==> src/rtl/regfile_pkg.sv <==
// Shared types and default sizing for the multi-read-port register file.
package regfile_pkg;

   localparam int unsigned DEF_DATA_W   = 64;
   localparam int unsigned DEF_NUM_REGS = 32;
   localparam int unsigned DEF_NUM_RD   = 2;
   localparam int unsigned DEF_ZERO_REG = 31;

   typedef enum logic [1:0] {
      CLR_IDLE  = 2'd0,
      CLR_SWEEP = 2'd1,
      CLR_DONE  = 2'd2
   } clr_state_t;

endpackage

==> src/rtl/regfile_if.sv <==
// Decode/writeback-facing bus of the register file: read ports, write port and bulk-clear handshake.
interface regfile_if import regfile_pkg::*; #(
   parameter int unsigned DATA_W   = DEF_DATA_W,
   parameter int unsigned NUM_REGS = DEF_NUM_REGS,
   parameter int unsigned NUM_RD   = DEF_NUM_RD
);
   localparam int unsigned ADDR_W = $clog2(NUM_REGS);

   logic [NUM_RD*ADDR_W-1:0] rd_addr;
   logic [NUM_RD*DATA_W-1:0] rd_data;
   logic                     wr_en;
   logic [ADDR_W-1:0]        wr_addr;
   logic [DATA_W-1:0]        wr_data;
   logic                     clr_req;
   logic                     clr_busy;
   logic                     clr_done;

   modport master (
      output rd_addr, wr_en, wr_addr, wr_data, clr_req,
      input  rd_data, clr_busy, clr_done
   );

   modport slave (
      input  rd_addr, wr_en, wr_addr, wr_data, clr_req,
      output rd_data, clr_busy, clr_done
   );

endinterface

==> src/rtl/regfile_clr_fsm.sv <==
// Bulk-clear sequencer: walks every implemented register once, then pulses clr_done.
module regfile_clr_fsm import regfile_pkg::*; #(
   parameter int unsigned NUM_REGS = DEF_NUM_REGS,
   parameter int unsigned ADDR_W   = $clog2(NUM_REGS)
) (
   input  logic                clk,
   input  logic                reset,
   input  logic                clr_req,
   output logic                clr_busy,
   output logic                clr_done,
   output logic [NUM_REGS-1:0] clr_vec_c
);

   localparam logic [ADDR_W-1:0] LAST_PTR = ADDR_W'(NUM_REGS - 1);

   clr_state_t        state;
   logic [ADDR_W-1:0] ptr;

   always_ff @(posedge clk or negedge reset) begin
      if (!reset) begin
         state    <= CLR_IDLE;
         ptr      <= '0;
         clr_busy <= 1'b0;
         clr_done <= 1'b0;
      end else begin
         case (state)
            CLR_IDLE: begin
               clr_done <= 1'b0;
               if (clr_req) begin
                  state    <= CLR_SWEEP;
                  ptr      <= '0;
                  clr_busy <= 1'b1;
               end
            end
            CLR_SWEEP: begin
               if (ptr == LAST_PTR) begin
                  state    <= CLR_DONE;
                  clr_busy <= 1'b0;
                  clr_done <= 1'b1;
               end else begin
                  ptr <= ptr + ADDR_W'(1);
               end
            end
            CLR_DONE: begin
               state    <= CLR_IDLE;
               clr_done <= 1'b0;
            end
            default: begin
               state    <= CLR_IDLE;
               clr_busy <= 1'b0;
               clr_done <= 1'b0;
            end
         endcase
      end
   end

   // One-hot strobe selecting the register cleared at the coming edge.
   always_comb begin
      clr_vec_c = '0;
      if (state == CLR_SWEEP) begin
         for (int unsigned i = 0; i < NUM_REGS; i++) begin
            clr_vec_c[i] = (32'(ptr) == i);
         end
      end
   end

endmodule

==> src/rtl/regfile_mp.sv <==
// Parametrised multi-read-port register file with hardwired zero register and bulk clear.
// Optional same-cycle write-to-read forwarding when REGFILE_BYPASS_EN is defined.
module regfile_mp import regfile_pkg::*; #(
   parameter int unsigned DATA_W   = DEF_DATA_W,
   parameter int unsigned NUM_REGS = DEF_NUM_REGS,
   parameter int unsigned NUM_RD   = DEF_NUM_RD,
   parameter int unsigned ZERO_REG = DEF_ZERO_REG
) (
   input  logic      clk,
   input  logic      reset,
   regfile_if.slave  bus
);

   localparam int unsigned ADDR_W = $clog2(NUM_REGS);

   logic [DATA_W-1:0]   regs [NUM_REGS];
   logic                clr_busy;
   logic                clr_done;
   logic [NUM_REGS-1:0] clr_vec_c;
   logic                wr_commit_c;

   // Implemented, non-zero register: the only addresses that hold state.
   function automatic logic addr_ok(input logic [ADDR_W-1:0] a);
      return (32'(a) < NUM_REGS) && (32'(a) != ZERO_REG);
   endfunction

   regfile_clr_fsm #(
      .NUM_REGS (NUM_REGS),
      .ADDR_W   (ADDR_W)
   ) u_clr_fsm (
      .clk       (clk),
      .reset     (reset),
      .clr_req   (bus.clr_req),
      .clr_busy  (clr_busy),
      .clr_done  (clr_done),
      .clr_vec_c (clr_vec_c)
   );

   assign bus.clr_busy = clr_busy;
   assign bus.clr_done = clr_done;

   assign wr_commit_c = reset & bus.wr_en & ~clr_busy & addr_ok(bus.wr_addr);

   always_ff @(posedge clk or negedge reset) begin
      if (!reset) begin
         for (int unsigned i = 0; i < NUM_REGS; i++) begin
            regs[i] <= '0;
         end
      end else begin
         for (int unsigned i = 0; i < NUM_REGS; i++) begin
            if (clr_vec_c[i]) begin
               regs[i] <= '0;
            end else if (wr_commit_c && (32'(bus.wr_addr) == i)) begin
               regs[i] <= bus.wr_data;
            end
         end
      end
   end

   // Independent combinational read ports.
   always_comb begin
      logic [ADDR_W-1:0] ra;
      logic [DATA_W-1:0] rv;
      bus.rd_data = '0;
      ra          = '0;
      rv          = '0;
      for (int unsigned p = 0; p < NUM_RD; p++) begin
         ra = bus.rd_addr[p*ADDR_W +: ADDR_W];
         rv = addr_ok(ra) ? regs[ra] : '0;
`ifdef REGFILE_BYPASS_EN
         if (wr_commit_c && (ra == bus.wr_addr)) begin
            rv = bus.wr_data;
         end
`else
`endif
         bus.rd_data[p*DATA_W +: DATA_W] = rv;
      end
   end

endmodule

==> src/flat_wrapper.sv <==
// flat-port wrapper written by rule: the top's interface ports become plain ports
module regfile_mp_flat import regfile_pkg::*;
#(
   parameter int unsigned DATA_W   = DEF_DATA_W,
   parameter int unsigned NUM_REGS = DEF_NUM_REGS,
   parameter int unsigned NUM_RD   = DEF_NUM_RD,
   parameter int unsigned ZERO_REG = DEF_ZERO_REG
)
  (clk, reset, bus_rd_addr, bus_wr_en, bus_wr_addr, bus_wr_data, bus_clr_req, bus_rd_data, bus_clr_busy, bus_clr_done);
  regfile_if #(.DATA_W(DATA_W), .NUM_REGS(NUM_REGS), .NUM_RD(NUM_RD)) bus_i ();
  input  logic clk;
  input  logic reset;
  input wire logic [$bits(bus_i.rd_addr)-1:0] bus_rd_addr;
  input wire logic [$bits(bus_i.wr_en)-1:0] bus_wr_en;
  input wire logic [$bits(bus_i.wr_addr)-1:0] bus_wr_addr;
  input wire logic [$bits(bus_i.wr_data)-1:0] bus_wr_data;
  input wire logic [$bits(bus_i.clr_req)-1:0] bus_clr_req;
  output wire logic [$bits(bus_i.rd_data)-1:0] bus_rd_data;
  output wire logic [$bits(bus_i.clr_busy)-1:0] bus_clr_busy;
  output wire logic [$bits(bus_i.clr_done)-1:0] bus_clr_done;
  assign bus_i.rd_addr = bus_rd_addr;
  assign bus_i.wr_en = bus_wr_en;
  assign bus_i.wr_addr = bus_wr_addr;
  assign bus_i.wr_data = bus_wr_data;
  assign bus_i.clr_req = bus_clr_req;
  assign bus_rd_data = bus_i.rd_data;
  assign bus_clr_busy = bus_i.clr_busy;
  assign bus_clr_done = bus_i.clr_done;
  regfile_mp #(.DATA_W(DATA_W), .NUM_REGS(NUM_REGS), .NUM_RD(NUM_RD), .ZERO_REG(ZERO_REG)) u_core (.clk(clk), .reset(reset), .bus(bus_i));
endmodule
==> config.mk <==
export PLATFORM = asap7
export DESIGN_NAME = regfile_mp_flat
export DESIGN_NICKNAME = d
export VERILOG_FILES = /design/src/rtl/regfile_pkg.sv /design/src/rtl/regfile_if.sv /design/src/rtl/regfile_clr_fsm.sv /design/src/rtl/regfile_mp.sv /design/src/flat_wrapper.sv
export SDC_FILE = /design/constraint.sdc
export NUM_CORES = 2
export LEC_CHECK = 0
export BUFFER_PORTS_ARGS = -buffer_cell BUFx2_ASAP7_75t_R
export CAP_MARGIN = 40
export CORE_ASPECT_RATIO = 1.4
export CORE_MARGIN = 2.5
export CORE_UTILIZATION = 45
export CORNER = WC
export DETAILED_ROUTE_END_ITERATION = 8
export PLACE_DENSITY = 0.71
export SLEW_MARGIN = 20
export SYNTH_ARGS = -nofsm -noshare
export SYNTH_HDL_FRONTEND = slang
export SYNTH_SLANG_ARGS = --single-unit
==> constraint.sdc <==
# times in ps, capacitances in fF
create_clock -name clk -period 720 [get_ports clk]
set_input_delay 108 -clock clk [delete_from_list [all_inputs] [get_ports clk]]
set_output_delay 108 -clock clk [all_outputs]
set_load 5 [all_outputs]
; Word level (Yosys, flattened, before mapping)
; Cells that the tools add are included.
[classes]
n_mux = 84
order_cmp = 2
add_sub_neg = 1
eq_ne = 70
reduce_logical = 71
bitwise_logic = 7
[op_table]
columns = cell, n
row1 = $mux W64, 70
row2 = $bmux W64 S5, 2
row3 = $eq A5 B5 Y1 const B, 32
row4 = $eq A5 B4 Y1 const B, 16
row5 = $reduce_bool A2 Y1, 33
row6 = $eq A5 B3 Y1 const B, 8
row7 = $logic_and A1 B1 Y1, 32
row8 = $mux W32, 1
row9 = $eq A5 B2 Y1 const B, 4
row10 = $ne A5 B5 Y1 const B, 3
row11 = $ge A6 B6 Y1 const B, 2
row12 = $not A5 Y6, 2
row13 = $eq A5 B1 Y1 const B, 2
row14 = $logic_not A5 Y1, 2
row15 = $mux W5, 2
row16 = $pmux W5 S2, 1
row17 = $reduce_and A3 Y1, 2
row18 = $add A5 B1 Y5 const B, 1
row19 = $mux W1, 4
row20 = $mux W2, 2
row21 = $ne A2 B2 Y1 const B, 2
row22 = $pmux W2 S2, 1
row23 = $and A1 B1 Y1, 3
row24 = $pmux W1 S3, 1
row25 = 6 further kinds, 7
[totals]
regBits = 2057

; Logic depth before layout (Yosys ltp)
[depth]
ltp_word = 6
depth_mapped = 11
ltp_nobuf = 6

; Modules after synthesis
; A second synthesis with hierarchy kept.
[hier_totals]
hier_cells = 13277
area_unflattened_um2 = 1816.508
[modules_own_cells]
columns = mod, area_per_inst_um2, cells_per_inst, seq_area_each_um2, n_inst
row1 = regfile_mp, 1804.960, 13182, 776.356, 1
row2 = regfile_clr_fsm, 11.547, 95, 3.412, 1

; Worst setup path after synthesis
; Ideal clock, no wire load.
[synth_timing]
path_kind = input-to-output
startpoint = input bus_rd_addr[7]
endpoint = output bus_rd_data[69]
arrival_time_ps = 488.0
setup_slack_ps = 124.0
stages = 10
cell_sequence = BUFx3 > INVx1 > BUFx3 > AND2x2 > BUFx3 > OA211x2 > OR4x1 > AO21x1 > OA211x2 > BUFx2
[synth_between]
elab_chain_len = 5
elab_cells_between_ends = 6
cone_classes = 1 x eq/ne / 4 x mux / 1 x bitwise
[synth_lines]
columns = element, line
row1 = start: declaration, flat_wrapper.sv:13  ; input wire logic [$bits(bus_i.rd_addr)-1:0] bus_rd_addr;
row2 = $not A5 Y6 (not written as such), regfile_mp.sv:69  ; rv = addr_ok(ra) ? regs[ra] : '0;
row3 = $bmux W64 S5, regfile_mp.sv:69
row4 = $mux W64 (not written as such) (2 in a row), regfile_mp.sv:69
row5 = $mux W64 (*), regfile_mp.sv:69
row6 = end: declaration, flat_wrapper.sv:18  ; output wire logic [$bits(bus_i.rd_data)-1:0] bus_rd_data;
; Every way passes the cells marked *; elsewhere a longest branch is shown, timed or not. The select of a mux whose other input is x is not followed.

; Final worst setup path
[layout_timing]
startpoint = input bus_rd_addr[5]
endpoint = output bus_rd_data[98]
; The elaborated chain is that of the path after synthesis.

==> summary.md <==
| Metric | Value |
|---|---|
| Worst path slowest cell | `OR4x1` |
| Final setup viols | `25` |
| Fin area | `roughly 0.002 mm²` |
| Max-Cap Viols | `0` |
| Sequential share of the synthesized area | `0.4299` |
| GR Layer Usage M3 | `0.3434` |
| Final hold violations | `0` |
| Worst vdd ir | `roughly 0.0027 V` |
| TritonRoute pass-1 iters | `6` |
| Crit path max fanout | `22` |
| CTS Buf Count | `around 110` |
| R2R cell count | `5` |
| Failing checks | `negative setup slack` |
| Worst Setup EP | `bus_rd_data[98]` |
| Xor/xnor cell area share of the yosys netlist | `0` |
| Clock Skews | `21.16 ps` |
| Post-Syn Instances | `around 13k` |
| Crit path from | `bus_rd_addr[5]` |
| Ys Warns | `1` |
| Leakage | `slightly below 20 µW` |
| Num ports | `213` |
| First-pass GRT wire length | `94000 µm` |
| Die W | `between 50 and 60 µm` |
| Initial drt markers | `about 5.3k` |
| M2 Use GR | `0.3490` |
| Max clock buf depth | `3` |
| Hold_ws | `~38 ps` |
| GPL Wtd Cong | `0.6349` |
| Die Area | `0.004699 mm²` |
| IO Port Bufs | `212` |
| Peak Freq | `about 1400 MHz` |
| Area Overhead vs Synth | `10.47%` |
| Flop-to-flop setup slack | `between 70 and 80 ps` |
| Synthesis-stage register bit count | `roughly 2.1k` |
| DP HPWL | `about 45000 µm` |
| Die height | `80.12 µm` |
| Clock root cell | `BUFx16f` |
| Post-DP Area | `between 0.0015 and 0.002 mm²` |
| Vias in the first global route | `125.9k` |
| Core area | `0.004006 mm²` |
| Setup crit end kind | `output pin` |
| Grt ovf | `0` |
| Main combinational cell family by area after synthesis | `compound AO/OA/AOI/OAI gates` |
| Clk slew on worst S/H paths | `approximately 22 ps` |
| M4 usage | `0.08961` |
| Slew HR | `0.1815` |
| Yosys cell types | `34` |
| Top_reg_cell synth | `DFFASRHQNx1` |
| CTS sink cnt | `approximately 2.1k` |
| Share of synthesized registers carrying an async set or reset | `1.000` |
| Worst skew pair latency | `roughly 170 ps` |
| Sw frac | `0.3561` |
| Routed len/inst | `4.436 µm` |
| Fin crit period | `about 740 ps` |
| Sw Pwr | `2600 µW` |
| FP Rows | `between 200 and 300` |
| Simple-Gate Fraction of Synth Area | `0.1358` |
| Comb pwr share | `0.306` |
| RSZ-0062 raised after global routing | `true` |
| Final WL | `70810 µm` |
| Largest net degree at the start of global routing | `89` |
| Setup CP Type | `in2out` |
| Adder-cell share of the synthesized area | `0` |
| CTS tree | `built` |
| GRT Total Usage | `0.1718` |
| Status | `finished, violations left` |
| Final Max Tran Viols | `0` |
| Post-synthesis compound-gate area fraction | `0.3212` |
| Clock power share | `0.327` |
| Post-route DRC | `0` |
| Slew at the pin closest to its max-slew limit | `approximately 260 ps` |
| Crit-path cells | `BUFx8 -> BUFx10 -> BUFx6f -> BUFx6f -> NAND2x1 -> OA211x2 -> OR4x1 -> AND2x2 -> AO32x1 -> BUFx3` |
| Vias | `around 160k` |
| CP max stage delay | `67 ps` |
| Hold Crit Class | `in2reg` |
| Share of cells above drive strength 1 | `0.2636` |
| Worst setup margin | `-15.34 ps` |
| Diodes inserted | `0` |
| Crit share post-route | `1.021` |
| PwrDens | `about 3600 mW/mm²` |
| CP most frequent cell | `BUFx6f` |
| FF-to-FF Start | `u_core.u_clr_fsm.clr_busy$_DFFE_PN0P_` |
| Starting Density | `0.4527` |
| CP startpoint kind | `primary input` |
| Worst Path Arrival | `around 630 ps` |
| GR peak layer | `M2` |
| Int Power | `approximately 4700 µW` |
| Final setup TNS | `-124.2 ps` |
| Sequential fraction of design power | `0.367` |
| Nets | `approximately 15k` |
| Mapped Area | `about 0.0018 mm²` |
| ANT nets after route | `0` |
| Vias per inst | `just under 10` |
| Power Total | `between 7000 and 8000 µW` |
| Htree depth | `3` |
| CP required | `between 600 and 700 ps` |
| Average cell area after synthesis | `roughly 0.14 µm²` |
| R2r endpoint | `u_core.regs[365]$_DFFE_PN0P_` |
## cell type report
class	count	area [µm²]
multi-input cells	7549	829.2
clock inverters	49	6.109
repair buffers	1232	129.7
inverters	2034	89.73
fillers	20240	2003
clock buffers	152	54.81
well taps	833	24.29
tie cells	2057	89.97
flip-flops and latches	2057	779.8
## critical path, delay by kind of cell
kind,cells,cell delay (ps)
AO/OA/AOI/OAI,2,111
buffers and inverters,5,240
AND/OR/NAND/NOR,3,117
## layout by cell type, fill, tap and decap left out, drive strengths merged
cell type  instances
AND2             178
AND3              47
AND4              14
AND5               1
AO21             333
AO22            2011
AO221             26
AO222              5
AO32              95
AOI21             24
AOI211            77
BUF             1384
CKINVDC            6
DFFASRHQN       2057
INV             2077
NAND2           1774
NOR2             174
OA21             308
OA211           1865
OA22               1
OA33              56
OAI21              2
OR2              110
OR3               61
OR4              382
OR5                5
TIEHI           2057
## worst min path at each step
stage	from	end	slack, ps	cells after the start
2_1_floorplan	reset	u_core.regs[0]$_DFFE_PN0P_	80	0
3_3_place_gp	u_core.regs[26]$_DFFE_PN0P_	u_core.regs[26]$_DFFE_PN0P_	91	1
3_5_place_dp	u_core.regs[26]$_DFFE_PN0P_	u_core.regs[26]$_DFFE_PN0P_	92	1
4_1_cts	bus_wr_data[46]	u_core.regs[1966]$_DFFE_PN0P_	0.2	3
5_1_grt	bus_wr_data[55]	u_core.regs[887]$_DFFE_PN0P_	28	2
6_report	bus_wr_data[55]	u_core.regs[375]$_DFFE_PN0P_	38	2
## flip-flops by register name, summed over array words and instances (netlist names)
signal,count
u_core.regs,2048
u_core.u_clr_fsm.clr_busy,1
u_core.u_clr_fsm.clr_done,1
u_core.u_clr_fsm.ptr,5
u_core.u_clr_fsm.state,2
## cells by family after synthesis
group | after synthesis
and+or+nand+nor | 2746
buffers and inverters | 3567
other | 1
AOI/OAI and AO/OA | 4803
DFF | 2057
## synth_stat cells (110+ instances only)
| master | n | area [µm²] |
|---|---|---|
| DFFASRHQNx1 | 2057 | 779.8 |
| INVx1 | 2029 | 88.75 |
| AO22x1 | 2008 | 263.5 |
| OA211x2 | 1865 | 217.5 |
| NAND2x1 | 1774 | 155.2 |
| BUFx2 | 1362 | 99.29 |
| OR4x1 | 382 | 38.99 |
| AO21x1 | 333 | 29.13 |
| OA21x2 | 308 | 31.43 |
| AND2x2 | 177 | 15.48 |
| NOR2x1 | 174 | 15.22 |
| BUFx3 | 138 | 12.07 |
| OR2x2 | 110 | 9.623 |
## per-stage QoR
step,worst slack [ps],cells,util
after CTS,-25.53,15930,0.4979
final,-15.34,15960,0.5001
after global routing,-7.525,15960,0.5001
after global placement,-27.81,15550,0.4783
after detailed placement,-21.08,15550,0.4783
after floorplan,124.0,15230,-
## routing by layer
metal | wire, µm | up-vias
M7 | 28 | -
M6 | 139 | 9
M5 | 4347 | 117
M4 | 15610 | 2505
M3 | 33340 | 19520
M2 | 17350 | 85960
M1 | - | 47820
## power groups by stage
stage / logic (µW) / clock network, µW / registers (µW)
2_1_floorplan: 1630 / 0 / 2670
3_3_place_gp: 2090 / 0 / 2710
3_5_place_dp: 2100 / 0 / 2710
4_1_cts: 2150 / 2360 / 2670
5_1_grt: 2290 / 2440 / 2700
6_report: 2240 / 2390 / 2680
## timing repair
| action | CTS | global route |
|---|---|---|
| endpoints found under the setup margin | 93 | 79 |
| hold buffers | 68 | 0 |
| cloned | 0 | 4 |
| resized for setup | 166 | 95 |
| pin swaps | 94 | 1 |
| endpoints found under the hold margin | 1685 | 0 |
| setup buffers | 113 | 12 |
(Power assumes the default switching activity.)
